**config.mk**
```make
export PLATFORM = asap7
export DESIGN_NAME = mem_access_ctrl
export DESIGN_NICKNAME = d
export VERILOG_FILES = /design/src/rtl/mem_access_ctrl.sv
export SDC_FILE = /design/constraint.sdc
export NUM_CORES = 1
export LEC_CHECK = 0
export BUFFER_PORTS_ARGS = -buffer_cell BUFx2_ASAP7_75t_R
export CORE_AREA = 1 1 14.3 10.5
export CORNER = BC
export CTS_CLUSTER_DIAMETER = 15
export DETAILED_ROUTE_END_ITERATION = 7
export DIE_AREA = 0 0 15.3 11.5
export PLACE_DENSITY = 0.86
export SYNTH_ARGS = -nofsm -noshare
export SYNTH_HDL_FRONTEND = slang
export SYNTH_SLANG_ARGS = --single-unit
```
**constraint.sdc**
```tcl
# times in ps, capacitances in fF
create_clock -name clk -period 290 [get_ports clk]
set_input_delay 58 -clock clk [delete_from_list [all_inputs] [get_ports clk]]
set_output_delay 58 -clock clk [all_outputs]
set_load 0.5 [all_outputs]
```
**src/rtl/mem_access_ctrl.sv**
```systemverilog
// Memory-stage sequencer: holds data-memory controls for MEM_LATENCY cycles per
// load/store, stalls the pipeline meanwhile and returns a one-cycle response.
module mem_access_ctrl #(
   parameter int MEM_LATENCY = 2,
   parameter int ADDR_WORDS  = 256
) (
   input  logic        clk,
   input  logic        rst,
   input  logic        req_valid,
   input  logic        req_read,
   input  logic        req_write,
   input  logic [31:0] req_addr,
   input  logic [31:0] req_wdata,
   output logic        stall,
   output logic        resp_valid,
   output logic [31:0] resp_rdata,
   output logic        misalign,
   output logic        oob,
   output logic [31:0] mem_addr,
   output logic [31:0] mem_wdata,
   output logic        mem_read,
   output logic        mem_write,
   input  logic [31:0] mem_rdata,
   output logic [1:0]  dbg_state
);

   typedef enum logic [1:0] {
      IDLE   = 2'd0,
      ACCESS = 2'd1,
      DONE   = 2'd2,
      ERR    = 2'd3
   } state_t;

   localparam logic [3:0] CNT_INIT = 4'(MEM_LATENCY - 1);

   state_t     state;
   logic [3:0] count;
   logic       req_any;
   logic       req_mis;
   logic       req_oob;
   logic       req_ok;

   // Handshake: a request is taken only in IDLE when req_valid and an op bit are
   // high; stall holds the upstream stages until the DONE cycle lets them advance.
   assign req_any   = req_valid & (req_read | req_write);
   assign req_mis   = req_addr[1:0] != 2'b00;
   assign req_oob   = {2'b00, req_addr[31:2]} >= 32'(ADDR_WORDS);
   assign req_ok    = req_any & ~req_mis & ~req_oob;
   assign stall     = rst & ((state == ACCESS) | ((state == IDLE) & req_ok));
   assign dbg_state = state;

   always_ff @(posedge clk or negedge rst) begin
      if (!rst) begin
         state      <= IDLE;
         count      <= '0;
         resp_valid <= 1'b0;
         resp_rdata <= '0;
         misalign   <= 1'b0;
         oob        <= 1'b0;
         mem_addr   <= '0;
         mem_wdata  <= '0;
         mem_read   <= 1'b0;
         mem_write  <= 1'b0;
      end else begin
         case (state)
            IDLE: begin
               if (req_any) begin
                  if (req_mis || req_oob) begin
                     resp_valid <= 1'b1;
                     resp_rdata <= '0;
                     misalign   <= req_mis;
                     oob        <= ~req_mis & req_oob;
                     state      <= ERR;
                  end else begin
                     // A store wins when both op bits are set.
                     mem_addr  <= {2'b00, req_addr[31:2]};
                     mem_wdata <= req_wdata;
                     mem_write <= req_write;
                     mem_read  <= ~req_write;
                     count     <= CNT_INIT;
                     state     <= ACCESS;
                  end
               end
            end
            ACCESS: begin
               if (count == 4'd0) begin
                  resp_rdata <= mem_read ? mem_rdata : 32'd0;
                  resp_valid <= 1'b1;
                  mem_read   <= 1'b0;
                  mem_write  <= 1'b0;
                  state      <= DONE;
               end else begin
                  count <= count - 4'd1;
               end
            end
            DONE: begin
               resp_valid <= 1'b0;
               state      <= IDLE;
            end
            ERR: begin
               resp_valid <= 1'b0;
               misalign   <= 1'b0;
               oob        <= 1'b0;
               state      <= IDLE;
            end
            default: state <= IDLE;
         endcase
      end
   end

endmodule

```
**asap7_excerpts/config.mk**
```make
# Some lines of asap7/config.mk
# The design's config.mk overrides what is set with ?=.
export DONT_USE_CELLS          = *x1p*_ASAP7* *xp*_ASAP7*
export DONT_USE_CELLS          += SDF* ICG*
export MIN_ROUTING_LAYER       ?= M2
export MIN_CLK_ROUTING_LAYER   ?= M4
export MAX_ROUTING_LAYER       ?= M7
```
**asap7_excerpts/tech.lef**
```lef
# Some lines of asap7/lef/asap7_tech_1x_201209.lef
LAYER M2
  TYPE ROUTING ;
  DIRECTION HORIZONTAL ;
  WIDTH 0.018 ;
  PITCH 0.045 0.036 ;
END M2
LAYER M3
  TYPE ROUTING ;
  DIRECTION VERTICAL ;
  PITCH 0.036 ;
  WIDTH 0.018 ;
END M3
LAYER M4
  TYPE ROUTING ;
  DIRECTION HORIZONTAL ;
  PITCH 0.048 ;
  WIDTH 0.024 ;
END M4
LAYER M5
  TYPE ROUTING ;
  DIRECTION VERTICAL ;
  PITCH 0.048 ;
  WIDTH 0.024 ;
END M5
LAYER M6
  TYPE ROUTING ;
  DIRECTION HORIZONTAL ;
  PITCH 0.064 ;
  WIDTH 0.032 ;
END M6
LAYER M7
  TYPE ROUTING ;
  DIRECTION VERTICAL ;
  PITCH 0.064 ;
  WIDTH 0.032 ;
  TYPE ROUTING ;
  DIRECTION VERTICAL ;
END M7
# Some lines of asap7/lef/asap7sc7p5t_28_R_1x_220121a.lef
SITE asap7sc7p5t
  CLASS CORE ;
  SIZE 0.054 BY 0.270 ;
END asap7sc7p5t
```
**asap7_excerpts/setRC.tcl**
```tcl
# Some lines of asap7/setRC.tcl
# Resistance in kohm and capacitance in fF, per um of wire. Final timing uses extracted values instead.
set_layer_rc -layer M2 -resistance 4.62311E-02 -capacitance 1.84542E-01
set_layer_rc -layer M3 -resistance 3.63251E-02 -capacitance 1.53955E-01
set_layer_rc -layer M4 -resistance 2.03083E-02 -capacitance 1.89434E-01
set_layer_rc -layer M5 -resistance 1.93005E-02 -capacitance 1.71593E-01
set_layer_rc -layer M6 -resistance 1.18619E-02 -capacitance 1.76146E-01
set_layer_rc -layer M7 -resistance 1.25311E-02 -capacitance 1.47030E-01
set_wire_rc -signal -resistance 3.23151E-02 -capacitance 1.73323E-01
set_wire_rc -clock -resistance 5.13971E-02 -capacitance 1.44549E-01
```
**asap7_excerpts/cells.lib**
```liberty
/* Parts of the Liberty data used for synthesis and timing (excerpt, values as in the source).
   Cells: for some kinds of gate, the type with the most instances after synthesis of run 1. Some
   cells of the worst setup path after layout of run 1 are included. Delay tables are given for some
   arcs of that path, cut to the rows and columns near its slews and loads. All files have the units
   and conditions of the first. Other cells, attributes and tables are omitted. */
/* asap7/lib/NLDM/asap7sc7p5t_INVBUF_RVT_FF_nldm_220122.lib.gz */
library (asap7sc7p5t_INVBUF_RVT_FF_nldm_211120) {
  delay_model : table_lookup;
  capacitive_load_unit (1,ff);
  leakage_power_unit : "1pW";
  time_unit : "1ps";
  voltage_unit : "1V";
  nom_temperature : 0;
  nom_voltage : 0.77;
  operating_conditions (PVT_0P77V_0C) {
    process : 1;
    temperature : 0;
    voltage : 0.77;
  }
  lu_table_template (delay_template_7x7_x1) {
    variable_1 : input_net_transition;
    variable_2 : total_output_net_capacitance;
  }
  cell (BUFx2_ASAP7_75t_R) {
    area : 0.0729;
    pin (Y) {
      direction : output;
      function : "A";
      max_capacitance : 92.16;
      timing () {
        related_pin : "A";
        timing_sense : positive_unate;
        timing_type : combinational;
        cell_fall (delay_template_7x7_x1) {
          index_1 ("5, 10");
          index_2 ("1.44, 2.88, 5.76");
          values ( \
            "13.3951, 15.6055, 19.421", \
            "15.033, 17.2451, 21.0313" \
          );
        }
      }
    }
    pin (A) {
      direction : input;
      capacitance : 0.577042;
    }
  }
  cell (INVx1_ASAP7_75t_R) {
    area : 0.04374;
    leakage_power () {
      value : 32.6162;
    }
    pin (Y) {
      direction : output;
      function : "!A";
      max_capacitance : 46.08;
    }
    pin (A) {
      direction : input;
      capacitance : 0.683716;
    }
  }
}
/* asap7/lib/NLDM/asap7sc7p5t_OA_RVT_FF_nldm_211120.lib.gz */
library (asap7sc7p5t_OA_RVT_FF_nldm_211120) {
  cell (OA21x2_ASAP7_75t_R) {
    area : 0.10206;
    leakage_power () {
      value : 118.393;
    }
    pin (Y) {
      direction : output;
      function : "(A1 * B) + (A2 * B)";
      max_capacitance : 92.16;
    }
    pin (A1) {
      direction : input;
      capacitance : 0.618357;
    }
    pin (A2) {
      direction : input;
      capacitance : 0.64849;
    }
    pin (B) {
      direction : input;
      capacitance : 0.636321;
    }
  }
}
/* asap7/lib/NLDM/asap7sc7p5t_SIMPLE_RVT_FF_nldm_211120.lib.gz */
library (asap7sc7p5t_SIMPLE_RVT_FF_nldm_250407) {
  lu_table_template (delay_template_7x7) {
    variable_1 : input_net_transition;
    variable_2 : total_output_net_capacitance;
  }
  cell (AND3x1_ASAP7_75t_R) {
    area : 0.08748;
    pin (Y) {
      direction : output;
      function : "(A * B * C)";
      max_capacitance : 46.08;
      timing () {
        related_pin : "C";
        timing_sense : positive_unate;
        timing_type : combinational;
        cell_rise (delay_template_7x7) {
          index_1 ("5, 10, 20");
          index_2 ("0.72, 1.44");
          values ( \
            "17.1344, 19.7394", \
            "17.804, 20.4043", \
            "19.0026, 21.6116" \
          );
        }
      }
    }
    pin (A) {
      direction : input;
      capacitance : 0.653322;
    }
    pin (B) {
      direction : input;
      capacitance : 0.612447;
    }
    pin (C) {
      direction : input;
      capacitance : 0.645417;
    }
  }
  cell (NOR2x1_ASAP7_75t_R) {
    area : 0.08748;
    pin (Y) {
      direction : output;
      function : "(!A * !B)";
      max_capacitance : 46.08;
      timing () {
        related_pin : "A";
        timing_sense : negative_unate;
        timing_type : combinational;
        cell_rise (delay_template_7x7) {
          index_1 ("10, 20, 40");
          index_2 ("0.72, 1.44, 2.88");
          values ( \
            "8.09743, 10.0696, 13.8263", \
            "9.68593, 12.0373, 16.2116", \
            "11.8207, 14.7139, 19.708" \
          );
        }
      }
    }
    pin (A) {
      direction : input;
      capacitance : 1.08944;
    }
    pin (B) {
      direction : input;
      capacitance : 1.10419;
    }
  }
  cell (OR4x1_ASAP7_75t_R) {
    area : 0.10206;
    pin (Y) {
      direction : output;
      function : "(A) + (B) + (C) + (D)";
      max_capacitance : 46.08;
      timing () {
        related_pin : "D";
        timing_sense : positive_unate;
        timing_type : combinational;
        cell_fall (delay_template_7x7) {
          index_1 ("5, 10, 20");
          index_2 ("0.72, 1.44, 2.88");
          values ( \
            "25.4774, 28.3551, 33.0621", \
            "26.2724, 29.148, 33.85", \
            "27.7786, 30.6621, 35.3639" \
          );
        }
      }
    }
    pin (A) {
      direction : input;
      capacitance : 0.65693;
    }
    pin (B) {
      direction : input;
      capacitance : 0.613645;
    }
    pin (C) {
      direction : input;
      capacitance : 0.612334;
    }
    pin (D) {
      direction : input;
      capacitance : 0.630443;
    }
  }
}
/* asap7/lib/NLDM/asap7sc7p5t_SEQ_RVT_FF_nldm_220123.lib */
library (asap7sc7p5t_SEQ_RVT_FF_nldm_220123) {
  cell (DFFASRHQNx1_ASAP7_75t_R) {
    area : 0.37908;
    leakage_power () {
      value : 190.671;
    }
    pin (QN) {
      direction : output;
      function : "IQN";
      max_capacitance : 46.08;
    }
    pin (CLK) {
      direction : input;
      capacitance : 0.503152;
    }
    pin (D) {
      direction : input;
      capacitance : 0.623429;
    }
    pin (RESETN) {
      direction : input;
      capacitance : 0.802909;
    }
    pin (SETN) {
      direction : input;
      capacitance : 1.16446;
    }
    ff (IQN,IQNN) {
      clear : "!SETN";
      clocked_on : "CLK";
      next_state : "!D";
      preset : "!RESETN";
    }
  }
}
```
# Cells and area after synthesis of run 1, for the excerpt's cell types
synth_cell_usage:
  columns: ["cell_type", "count", "area_um2"]
  rows:
  - ["INVx1", 106, 4.636]
  - ["DFFASRHQNx1", 105, 39.803]
  - ["OA21x2", 44, 4.491]
  - ["BUFx2", 18, 1.312]
  - ["OR4x1", 6, 0.612]
  - ["AND3x1", 6, 0.525]
  - ["NOR2x1", 6, 0.525]
  - ["types not in the excerpt (19)", 135, 13.093]
  - ["all cells", 426, 64.998]

# Worst setup path after layout of run 1, arc by arc
# Extracted parasitics: loads include the wires, and delays are computed at the effective capacitance, not at the whole load.
layout_path_start:
  path_type: "input -> output"
  input_arrival_ps: 58.0
layout_arcs:
  columns: ["cell_type", "arc", "edge_in_out", "wire_delay_in_ps", "in_slew_ps", "fanout", "load_fF", "arc_delay_ps", "out_arrival_ps"]
  rows:
  - ["BUFx2", "A to Y", "fall to fall", 0.0, 0.1, 1, 0.71, 10.7, 68.7]
  - ["OR4x1", "D to Y", "fall to fall", 0.1, 5.1, 1, 0.70, 25.4, 94.2]
  - ["OR5x1", "E to Y", "fall to fall", 0.1, 9.6, 5, 4.25, 44.4, 138.6]
  - ["NOR2x1", "A to Y", "fall to rise", 0.4, 30.8, 3, 2.08, 15.5, 154.5]
  - ["AO21x1", "A2 to Y", "rise to rise", 0.1, 18.8, 1, 0.83, 16.0, 170.6]
  - ["AND3x1", "C to Y", "rise to rise", 0.1, 8.6, 1, 0.71, 17.6, 188.3]
  - ["BUFx2", "A to Y", "rise to rise", 0.1, 9.9, 1, 0.78, 13.3, 201.6]
layout_path_end:
  arrival_time_ps: 201.7
  required_time_ps: 232.0
  path_slack_ps: 30.3

==> results of run 1 <==
==> registers in the layout (all words and copies together) (netlist names) <==
signal and count:
count 4, mem_addr 30, mem_wdata 32, resp_rdata 32, mem_read 1, mem_write 1
oob 1, misalign 1, resp_valid 1, dbg_state 2
==> metrics by stage <==
step	cell area, sq um	hold slack, ps
3_3_place_gp	85.22	41.99
5_1_grt	87.06	16.62
2_1_floorplan	69.59	39.96
4_1_cts	87.06	18.47
6_report	87.06	18.38
3_5_place_dp	85.22	42.31
==> power by group through the flow <==
stage | combinational, W | clock (W) | sequential [W]
2_1_floorplan | 0.000374 | 0 | 0.000572
3_3_place_gp | 0.000524 | 0 | 0.000588
3_5_place_dp | 0.000532 | 0 | 0.000590
4_1_cts | 0.000534 | 0.000320 | 0.000578
5_1_grt | 0.000562 | 0.000335 | 0.000583
6_report | 0.000534 | 0.000319 | 0.000578
==> final cells by class <==
cell class              count  area [sq um]  share of cell area, %
flip-flops and latches    105         39.80                  45.72
multi-input cells         188         18.57                  21.34
repair buffers            208         15.48                  17.79
inverters                 107         4.695                  5.393
tie cells                 107         4.680                  5.376
well taps                  68         1.983                  2.278
clock buffers              11         1.327                  1.524
clock inverters             5        0.5103                 0.5862
==> layer usage <==
| layer | vias to the layer above | GRT usage (%) | wire (microns) |
|---|---|---|---|
| M1 | 1836 | - | - |
| M2 | 2636 | 20.82 | 437 |
| M3 | 424 | 19.38 | 689 |
| M4 | 134 | 5.365 | 220 |
| M5 | 0 | 4.639 | 117 |
| M6 | 0 | 0 | 0 |
| M7 | - | 0 | 0 |
==> cells by family (layout without fill, tap and decap cells) <==
kind of cell / count (synthesis) / after routing
flip-flops: 105 / 105
other: 2 / 107
AO/OA/AOI/OAI: 91 / 91
buffers and inverters: 131 / 331
AND/OR/NAND/NOR: 97 / 97
==> worst paths after layout <==
check / start / to / slack (ps) / cells past startpoint
setup / recovery: req_addr[11] / stall / 30 / 7
hold / removal: mem_rdata[16] / resp_rdata[16]$_DFFE_PN0P_ / 18 / 2
setup reg to reg: dbg_state[1]$_DFFE_PN0P_ / mem_addr[16]$_DFFE_PN0P_ / 39 / 6
hold reg to reg: count[3]$_DFFE_PN0P_ / count[3]$_DFFE_PN0P_ / 43 / 1
max in group asynchronous: rst / mem_wdata[13]$_DFFE_PN0P_ / 204 / 2
min in group asynchronous: rst / count[0]$_DFFE_PN0P_ / 36 / 2
==> critical path: stages <==
cell	delay (ps)
BUFx2_ASAP7_75t_R	11
OR4x1_ASAP7_75t_R	25
OR5x1_ASAP7_75t_R	44
NOR2x1_ASAP7_75t_R	15
AO21x1_ASAP7_75t_R	16
AND3x1_ASAP7_75t_R	18
BUFx2_ASAP7_75t_R	13
==> cell usage after synthesis (all sizes together) (2+ instances only) <==
cell type / number
AO32: 33
AND3: 6
OR3: 4
OR4: 6
AND2: 25
AO21: 8
BUF: 24
DFFASRHQN: 105
NAND2: 3
INV: 107
AND4: 2
OAI21: 2
NOR2: 6
OA21: 44
OR2: 43
==> results.md, run 1 <==
Run status:
- The flow ran to the end, and the final reports show no timing, DRC or antenna violations.

Cells and area:
- The number of antenna diodes in the final layout is 0.
- The number of nets in the layout is 827.
- The number of inserted filler cells in the final layout is 639.
- The ratio of cells with drive above 1 in the final layout is 46.65%.
- Leaving out fill and tap cells, the most frequent cells in the layout are BUFx2_ASAP7_75t_R, INVx1_ASAP7_75t_R, DFFASRHQNx1_ASAP7_75t_R, TIEHIx1_ASAP7_75t_R, OA21x2_ASAP7_75t_R.
- The relative area change from synthesis to final layout is 33.94%.
- The finished layout holds 799 standard cells, fillers aside.
- The utilization after layout is 71.68%.
- The library cell used most frequently in the layout, excluding fill and tap cells, is BUFx2_ASAP7_75t_R.

STA:
- The least setup slack across all paths after layout is 30.28 ps.
- The number of endpoints with negative hold slack in the final report is 0.
- Headroom to the max-slew limit came out at 46.68%.
- The slew at the pin closest to its max-slew limit is 170.6 ps.
- Setup repair after global routing left no endpoint under its margin.
- The aggregate negative setup slack is 0 ps.
- The setup clock skew after layout is 3.675 ps.
- The time the worst path needs with I/O delays and setup is 259.7 ps.
- The upper clock frequency limit is 3850 MHz.
- Setup violations remaining at the end of the flow were counted as 0.
- The worst path uses 89.56% of the clock period.
- The max-slew violation count is 0.

Die:
- The effective utilization at floorplan is 53.52%.
- During I/O placement, the number of pins put on the boundary was 205.
- The floorplan step set the die height to 11.50 microns.
- The die outline area is 176.0 sq um.
- The die width is 15.30 microns.
- The core region area is 121.5 sq um.
- The cell row count is 34.

Synthesis:
- The parity-gate share of the synthesized area counting xor and xnor cells is 0%.
- The top-area cell type share of the netlist area is 61.24%.
- The register bit count reported by yosys is 105.
- The cell area that synthesis handed to floorplanning was 65.00 sq um.
- For this run, the number of Yosys warnings is 1.
- Ranked by total cell area, the synthesized netlist is headed by DFFASRHQNx1_ASAP7_75t_R, INVx1_ASAP7_75t_R, OA21x2_ASAP7_75t_R.
- The main combinational cell family by area after synthesis is compound AO/OA/AOI/OAI gates.
- The mean instance size in the synthesized netlist is 0.1526 sq um.
- Of all cell types, the one taking the most synthesized area is DFFASRHQNx1_ASAP7_75t_R.
- The async set-reset flop share out of synthesis is 100.0%.
- The post-synthesis compound-gate area fraction is 15.16%.
- Among all flip-flop cells after synthesis, the most frequent one is DFFASRHQNx1_ASAP7_75t_R.
- Of the synthesized area, sequential elements account for 61.24%.
- The area fraction in and, or, nand and nor cells after synthesis is 13.41%.
- The adder-cell share of the synthesized area is 0%.
- The number of distinct standard cells referenced by the synthesized netlist is 26.
- The number of cells produced by synthesis is 426.

Place:
- The placer's final routability congestion estimate is 0.5993.
- During placement, the flow inserted port buffers numbering 202.
- The instance count after placement with tap cells included is 783.
- Once detailed placement completed, the half-perimeter wirelength came to 1137 microns.
- The worst slack at placement is 31.49 ps.

Clock tree:
- TritonCTS built the clock tree.
- Counting every sink on the clock net gives 105.
- Once the clock tree was built, the setup fixing pass inserted 0 buffers.
- The clock transition time at the flip-flop clock pins of the worst setup and hold paths is 24 ps.
- The number of buffers on the longest clock path is 2.
- The H-tree was split into 3 levels.
- The clock latency of the later-clocked register in the worst-skew pair is 49 ps.
- Buffers inserted during clock tree synthesis total 9.
- CTS placed an instance of BUFx4_ASAP7_75t_R at the clock tree root.
- The cts-stage hold buffer count is 0.
- Gates resized during post-CTS repair numbered 0.

Pwr:
- The design draws 0.001431 W.
- Summed over all cells, the static leakage comes to 43.36 nW.
- The switching power share of the total is 36.28%.
- In this run the power density over the cells is 16440 nW/um^2.
- The share of total power dissipated in combinational logic is 37.3%.
- The maximum vdd ir drop is 6091 uV.
- The net switching power is 0.0005192 W.
- The internal power is 0.0009120 W.
- The sequential share of power is 40.4%.
- The clock network is responsible for 22.3% of the overall power.

Detailed routing:
- The number of nets still failing antenna checks after routing is 0.
- The first-pass iteration count of the detailed router is 4.
- The post-route DRC violation count is 0.
- The number of violations reported at the end of detailed-routing iteration 0 is 85.
- The count of vias placed by the detailed router is 5030.
- After detailed routing, the total wire length is 1465 microns.
- The average wire per cell in the routed design is 1.834 microns.
- Dividing the detail-routed via count by the number of cells gives 6.295.

GRT:
- The pin count of the biggest net entering global routing is 106.
- The via count of the first global-routing pass is 4882.
- Across every metal layer, demand over resource in global routing totals 10.08%.
- The total overflow left after global routing is 0.
- The first global-routing pass estimated 2287 microns of wire.

Flow run:
- The tool flagged a number of max-cap violations equal to 0.

Min path:
- The path category of the worst min-delay check is input pin to register.

Setup path:
- The setup path with the least slack is of type input pin to primary output.
- Of all nets on the critical path, the largest fanout is 5.
- STA classifies the critical path endpoint as a primary output.
- STA puts the critical path data arrival time at 202 ps.
- At the worst endpoint, the required time is 232 ps.
- The critical path launch point type is an input pin.
Power figures use the tool's default switching activity.
==> run 2: changes to the inputs <==
==> constraint.sdc (replaced) <==
# times in ps, capacitances in fF
create_clock -name clk -period 290 [get_ports clk]
set_input_delay 43.5 -clock clk [delete_from_list [all_inputs] [get_ports clk]]
set_output_delay 43.5 -clock clk [all_outputs]
set_load 0.5 [all_outputs]
==> run 2 against run 1 <==
  * Power shrank 0.17%
  * Register-to-register slack gained 4 ps
  * Hold slack lost 15 ps
  * Count of clock-buffer cells in the layout is the same
  * Critical endpoint is now mem_addr[19]$_DFFE_PN0P_
  * Core utilization grew 0.084 points
  * Non-clock buffer count grew 1
==> results.md, run 2 (synthesis results as in run 1) <==
Run status:
- The flow ran to the end, and the final reports show no timing, DRC or antenna violations.

Pwr:
- The switching power share of the total is 36.79%.
- The portion of total power attributed to the clock network is 22.2%.
- The maximum vdd ir drop is 5945 uV.
- The net switching power is 0.0005256 W.
- Per report_power, the sequential group accounts for 40.4% of the total.
- Summed over all cells, the static leakage comes to 43.12 nW.
- The power density over cell area is 16390 nW/um^2.
- The internal power is 0.0009032 W.
- Combinational logic is responsible for 37.4% of the overall power.

STA:
- The max-slew violation count came to 0.
- The time the worst path needs with I/O delays and setup is 246.8 ps.
- The slew at the pin closest to its max-slew limit is 148.9 ps.
- Setup violations remaining at the end of the flow were counted as 0.
- Setup repair after global routing left no endpoint under its margin.
- The setup clock skew after layout is 3.443 ps.
- The number of endpoints with negative hold slack in the final report is 0.
- The upper clock frequency limit is 4052 MHz.
- The relative slew slack is 53.48%.
- The least setup slack across all paths after layout is 43.23 ps.
- The aggregate negative setup slack is 0 ps.
- Dividing the final minimum period by the clock period gives 85.09%.

Clock tree:
- In this run the post-CTS setup repair buffer count came out at 0.
- For the worst-skew pair, the clock arrives at the later sink with an insertion delay of 49 ps.
- The total clock buffers created by CTS is 9.
- TritonCTS built the clock tree.
- The clock transition time at the flip-flop clock pins of the worst setup and hold paths is 26 ps.
- No sink is reached through more buffers than the 2 on the longest clock path.
- The number of cells upsized or downsized after cts is 0.
- The cts-stage hold buffer count is 0.
- The number of H-tree levels is 3.
- For this design, the sink count on the clock tree is 105.
- The cell sitting at the root of the clock tree is a BUFx4_ASAP7_75t_R.

Cells and area:
- Across the whole layout, storage elements account for 39.80 sq um.
- The number of antenna diodes in the final layout is 0.
- The number of nets in the layout is 828.
- In the final layout, the multi-input gates occupy 18.57 sq um.
- In the layout the commonest cells are BUFx2_ASAP7_75t_R, INVx1_ASAP7_75t_R, DFFASRHQNx1_ASAP7_75t_R, TIEHIx1_ASAP7_75t_R, OA21x2_ASAP7_75t_R.
- The area growth from synthesis to layout is 34.10%.
- Fill cells in the final layout number 649.
- In the final layout, the share of cells above drive strength 1 is 46.72%.
- The largest registers in the layout are mem_wdata: 32 flops, resp_rdata: 32 flops, mem_addr: 30 flops.
- Leaving out fill and tap cells, the most frequent cell in the layout is BUFx2_ASAP7_75t_R.

Detailed routing:
- The count of vias placed by the detailed router is 5071.
- The routed wire length on M3 is 710 microns.
- The detailed-routing wirelength on M2 is 473 microns.
- The average wire per cell in the routed design is 1.873 microns.
- The number of violations reported at the end of detailed-routing iteration 0 is 143.
- In the routed design, unresolved DRC markers number 0.
- Wire segments on M4 add up to 208 microns in the final route.
- Dividing the detail-routed via count by the number of cells gives 6.339.
- The routed wire length is 1498 microns.
- Before antenna repair, the detailed router went through 4 iterations.
- The number of nets still failing antenna checks after routing is 0.
- The highest metal layer carrying signal wires in the routed design is M5.

Die:
- The I/O pin count is 205.
- The die width is 15.30 microns.
- The floorplan step defined a die boundary enclosing 176.0 sq um.
- The cell row count is 34.
- The effective utilization at floorplan is 53.52%.
- The die outline height is 11.50 microns.
- The core region is 121.5 sq um.

Place:
- At the end of routability-driven placement, the weighted congestion stood at 0.5918.
- The worst slack at placement is 45.61 ps.
- The number of port buffers is 202.
- The detailed-placement wirelength estimate is 1181 microns.

Setup path:
- The signal arrival time at the worst endpoint is 283 ps.
- The buffer and inverter count on the worst path is 2.
- Data on the critical path is required at its endpoint by 326 ps.
- In this run the number of cells on the critical path is 6.
- The category of the critical setup timing path is register to register.
- In this run the worst setup path begins at dbg_state[1]$_DFFE_PN0P_.
- The signal on the critical path passes through AND2x2 -> NAND2x1 -> OR3x2 -> BUFx6f -> BUFx3 -> AND2x2.
- The sort of element at the end of the critical path is a register.
- The number of cells on the worst reg-to-reg path is 6.
- The worst reg2reg path startpoint is dbg_state[1]$_DFFE_PN0P_.
- The delay of the slowest cell on the worst path is 67 ps.
- On the critical path, the stage with the largest delay is an instance of DFFASRHQNx1_ASAP7_75t_R.
- The critical-path maximum fanout is 41.
- In this design, the critical path's most frequently occurring cell is AND2x2_ASAP7_75t_R.
- The cell family contributing the most delay on the critical path is simple AND/OR/NAND/NOR gates.
- The worst setup path is launched from a register.

Min path:
- The worst hold path begins at mem_rdata[20].
- The path category of the worst min-delay check is input pin to register.
- The worst hold path was traced through 2 stages.

GRT:
- Global routing used 10.36% of the available tracks.
- The total congestion overflow after global routing is 0.
- The first global-routing pass estimated 2346 microns of wire.
- Entering global routing, the biggest net connects 56 pins.
- The via count of the first global-routing pass is 4766.

Flow run:
- The tool flagged a number of max-cap violations equal to 0.
run 2: changes by cell type in the layout (fill, tap and decap cells not counted):
cell,before,now
BUFx3_ASAP7_75t_R,2,6
BUFx6f_ASAP7_75t_R,4,1
BUFx12_ASAP7_75t_R,1,0
BUFx8_ASAP7_75t_R,1,2
CKINVDCx6p67_ASAP7_75t_R,0,1
INVx5_ASAP7_75t_R,5,4
run 2: path summary, 6_finish.rpt:
check	endpoint	slack, ps
min in group asynchronous	resp_rdata[0]$_DFFE_PN0P_	28
worst max-delay path	mem_addr[19]$_DFFE_PN0P_	43
worst min register to register	count[3]$_DFFE_PN0P_	42
max in group asynchronous	mem_wdata[29]$_DFFE_PN0P_	226
worst min-delay path	resp_rdata[20]$_DFFE_PN0P_	4
worst max register to register	mem_addr[19]$_DFFE_PN0P_	43
run 2: power groups by stage:
stage          registers (W)  clock network (W)  logic, W
4_1_cts             0.000578           0.000319  0.000533
3_3_place_gp        0.000587                  0  0.000523
6_report            0.000577           0.000317  0.000535
5_1_grt             0.000583           0.000335  0.000558
2_1_floorplan       0.000572                  0  0.000374
3_5_place_dp        0.000591                  0  0.000532
run 2: layer usage:
metal	vias to the layer above	global-route usage, %
M5	0	4.196
M2	2676	22.13
M7	-	0
M4	137	5.115
M3	420	20.07
M1	1838	-
M6	0	0
run 2: worst reg2reg max path, stage delays in order, from the launching register on:
cell	delay [ps]
DFFASRHQNx1_ASAP7_75t_R	67
AND2x2_ASAP7_75t_R	34
NAND2x1_ASAP7_75t_R	20
OR3x2_ASAP7_75t_R	19
BUFx6f_ASAP7_75t_R	17
BUFx3_ASAP7_75t_R	52
AND2x2_ASAP7_75t_R	26
run 2: cell type report:
class | instances | area share [%]
well taps | 68 | 2.275
flip-flops and latches | 105 | 45.67
clock inverters | 5 | 0.8699
tie cells | 107 | 5.370
repair buffers | 209 | 17.66
inverters | 107 | 5.386
multi-input cells | 188 | 21.31
clock buffers | 11 | 1.455
run 2: stage by stage:
step / total power, W / area, sq um / hold slack [ps] / cells / util (%)
detailed placement: 0.001122 / 85.13 / 42.12 / 784 / 70.10
finish: 0.001429 / 87.16 / 3.700 / 800 / 71.76
global placement: 0.001110 / 85.13 / 41.46 / 784 / 70.10
CTS: 0.001430 / 87.16 / 3.976 / 800 / 71.76
floorplan: 0.0009468 / 69.59 / 26.60 / 531 / -
global route: 0.001475 / 87.16 / 1.444 / 800 / 71.76
==> run 3: changes to the inputs <==
==> constraint.sdc (replaced) <==
# times in ps, capacitances in fF
create_clock -name clk -period 290 [get_ports clk]
set_input_delay 14.5 -clock clk [delete_from_list [all_inputs] [get_ports clk]]
set_output_delay 14.5 -clock clk [all_outputs]
set_load 0.5 [all_outputs]
==> run 3 against run 2 <==
  * Via count up 17%
  * Critical endpoint is now mem_addr[1]$_DFFE_PN0P_
  * Setup slack better by 15 ps
  * Flip-flop and latch count unchanged
  * Die area unchanged
  * Largest power group is now combinational cells
  * Clock power down 11%
  * Largest cell class unchanged
  * Critical path type unchanged
  * Highest routed layer unchanged
  * Clock skew up 0.96 ps
  * First-iteration DRC count up 20%
  * Critical path depth unchanged
==> results.md, run 3 (synthesis results as in run 1) <==
Cells and area:
- Cells with a size suffix above 1 make up 56.86% of the layout.
- The largest registers in the layout are mem_wdata: 32 flops, resp_rdata: 32 flops, mem_addr: 30 flops.
- The antenna diode instance count is 0.
- The utilization after layout is 81.84%.
- The library cells used most frequently in the layout, excluding fill and tap cells, are BUFx2_ASAP7_75t_R, INVx1_ASAP7_75t_R, DFFASRHQNx1_ASAP7_75t_R, TIEHIx1_ASAP7_75t_R, OA21x2_ASAP7_75t_R.
- Leaving out fill and tap cells, the most frequent cell in the layout is BUFx2_ASAP7_75t_R.
- The area growth from synthesis to layout is 52.92%.
- The number of nets in the layout is 1000.
- The count of placed standard cells in the final layout, fillers left out is 972.

STA:
- Setup repair after global routing left no endpoint under its margin.
- The count of endpoints failing setup in the final report is 0.
- For this run, the top clock speed supported by timing is 4322 MHz.
- The relative slew slack is 53.21%.
- The aggregate negative setup slack is 0 ps.
- The number of endpoints with negative hold slack in the final report is 0.
- Hold timing on the final database bottoms out at a slack of 2.003 ps.
- The time the worst path needs with I/O delays and setup is 231.4 ps.
- The max-slew violation count was 0.
- The slew at the pin closest to its max-slew limit is 149.7 ps.
- The setup clock skew after layout is 4.405 ps.
- The final period utilization is 79.78%.

Setup path:
- The signal on the critical path passes through AND2x2 -> NAND2x1 -> OR3x2 -> BUFx3 -> OR2x2 -> OA21x2.
- Data on the critical path is required at its endpoint by 326 ps.
- The worst setup path is launched from a register.
- For the worst setup path, the data arrival time is 267 ps.
- The slowest stage of the critical path belongs to the cell DFFASRHQNx1_ASAP7_75t_R.
- The critical path depth in cells is 6.
- The worst reg2reg path startpoint is dbg_state[0]$_DFFE_PN0P_.
- Along the worst path, the maximum fanout reaches 24.
- The setup slack on the worst flop-to-flop path is 59 ps.
- The end point of the critical path is mem_addr[1]$_DFFE_PN0P_.
- Together, buffers and inverters on the worst path number 1.
- The category of the critical setup timing path is register to register.
- In this run the worst setup path begins at dbg_state[0]$_DFFE_PN0P_.
- The worst setup path is captured at a register.
- The endpoint of the lowest-slack register-to-register path is mem_addr[1]$_DFFE_PN0P_.
- The cell family contributing the most delay on the critical path is simple AND/OR/NAND/NOR gates.
- On the worst path, the slowest cell contributes a delay of 60 ps.
- The number of cells on the worst reg-to-reg path is 6.

Pwr:
- The clock network is responsible for 18.9% of the overall power.
- The power density over cell area is 15110 nW/um^2.
- The total chip power is 0.001502 W.
- For this design the static power due to leakage is 50.55 nW.
- The sequential share of power is 38.1%.
- In this run switching power makes up 36.79% of total power.
- Internal power comes to 0.0009491 W.
- The combinational share of power is 43.0%.
- Across the VDD grid, the largest voltage drop is 7633 uV.
- The net switching power is 0.0005524 W.

Detailed routing:
- The detailed-routing wirelength on M2 is 489 microns.
- Summed over all nets, wire length on M3 after detailed routing comes to 886 microns.
- The routed wire length is 1755 microns.
- In the detailed route, the total length drawn on M4 is 244 microns.
- The number of violations reported at the end of detailed-routing iteration 0 is 171.
- After detailed routing, the number of vias per cell comes to 6.098.
- After detailed routing, the number of remaining DRC violations is 0.
- The number of nets still failing antenna checks after routing is 0.
- The first-pass iteration count of the detailed router is 4.
- The average wire per cell in the routed design is 1.806 microns.
- The routed layout has 5927 vias.

GRT:
- The pin count of the biggest net entering global routing is 59.
- The via count of the first global-routing pass came to 5854.
- The global-route wire length before repair is 2768 microns.
- The total congestion overflow after global routing is 0.
- The total routing usage reported by global routing is 12.23%.

Clock tree:
- The number of buffers inserted by post-CTS setup repair is 0.
- The number of H-tree levels is 3.
- TritonCTS built the clock tree.
- In this run the deepest clock path goes through 2 buffers.
- Clock-pin slew was measured on the worst setup and hold paths at 23 ps.
- The root buffer cell chosen for the clock tree is BUFx4_ASAP7_75t_R.
- The clock latency of the later-clocked register in the worst-skew pair is 50 ps.
- TritonCTS created 9 clock buffers.
- The number of clock sinks seen by CTS is 105.

Min path:
- The startpoint identified for the worst hold timing path is mem_rdata[26].
- Counting instances, the worst hold path has a depth of 4.
- The path category of the worst min-delay check is input pin to register.

Die:
- The die outline area is 176.0 sq um.
- The die width is 15.30 microns.
- From bottom edge to top edge, the die measures 11.50 microns.
- The I/O pin count is 205.
- The core region is 121.5 sq um.
- The floorplan has 34 rows.
- The effective utilization at floorplan is 53.52%.

Place:
- Routability-driven placement finished with a final weighted congestion of 0.5957.
- Port buffering added 202 buffers.
- Including well taps, the total number of placed cells is 786.
- The detailed-placement wirelength estimate is 1178 microns.

Flow run:
- The number of maximum-capacitance constraint violations is 0.

Run status:
- The flow ran to the end, and the final reports show no timing, DRC or antenna violations.
==> run 3: worst reg2reg max path: stages, from the launching register on <==
cell and delay [ps]:
DFFASRHQNx1_ASAP7_75t_R 60, AND2x2_ASAP7_75t_R 33, NAND2x1_ASAP7_75t_R 22, OR3x2_ASAP7_75t_R 37
BUFx3_ASAP7_75t_R 33, OR2x2_ASAP7_75t_R 17, OA21x2_ASAP7_75t_R 16
==> run 3: power by group through the flow <==
stage	Sequential (W)	Clock (W)	Combinational, W
global route	0.000577	0.000297	0.000671
CTS	0.000571	0.000286	0.000631
detailed placement	0.000584	0	0.000542
global placement	0.000582	0	0.000532
floorplan	0.000572	0	0.000374
finish	0.000572	0.000283	0.000646
==> run 3: worst min-delay path by stage <==
stage	end	slack (ps)
2_1_floorplan	count[0]$_DFFE_PN0P_	-2
3_5_place_dp	resp_rdata[17]$_DFFE_PN0P_	31
6_report	resp_rdata[26]$_DFFE_PN0P_	2
4_1_cts	mem_addr[5]$_DFFE_PN0P_	-1
5_1_grt	resp_rdata[1]$_DFFE_PN0P_	0.02
3_3_place_gp	resp_rdata[20]$_DFFE_PN0P_	31
==> run 3: repair_timing <==
| item | 4_1_cts | 5_1_grt |
|---|---|---|
| hold buffers | 162 | 8 |
| gates resized for setup | 0 | 0 |
| endpoints found under the hold margin | 81 | 13 |
==> run 3: layout make-up <==
type	count	area, sq um
Clock buffer	11	1.064
Clock inverter	5	0.6853
Fill cell	505	22.06
Inverter	107	4.695
Multi-Input combinational cell	188	18.57
Sequential cell	105	39.80
Tap cell	68	1.983
Tie cell	107	4.680
Timing Repair Buffer	381	27.91
==> run 3: stage by stage <==
step           instance area, sq um  worst slack, ps
3_5_place_dp                  85.25            66.52
3_3_place_gp                  85.25            69.75
4_1_cts                       98.81            61.23
6_report                      99.39            58.65
2_1_floorplan                 69.59            94.40
5_1_grt                       99.39            51.13
==> run 3: metal layers <==
metal  vias up  share of wire, %  global-route usage, %
M1        2182                 -                      -
M2        3032                28                  23.87
M3         573                50                  25.99
M4         140                14                  4.933
M5           0               7.6                  5.431
M6           0                 0                      0
M7           -                 0                      0
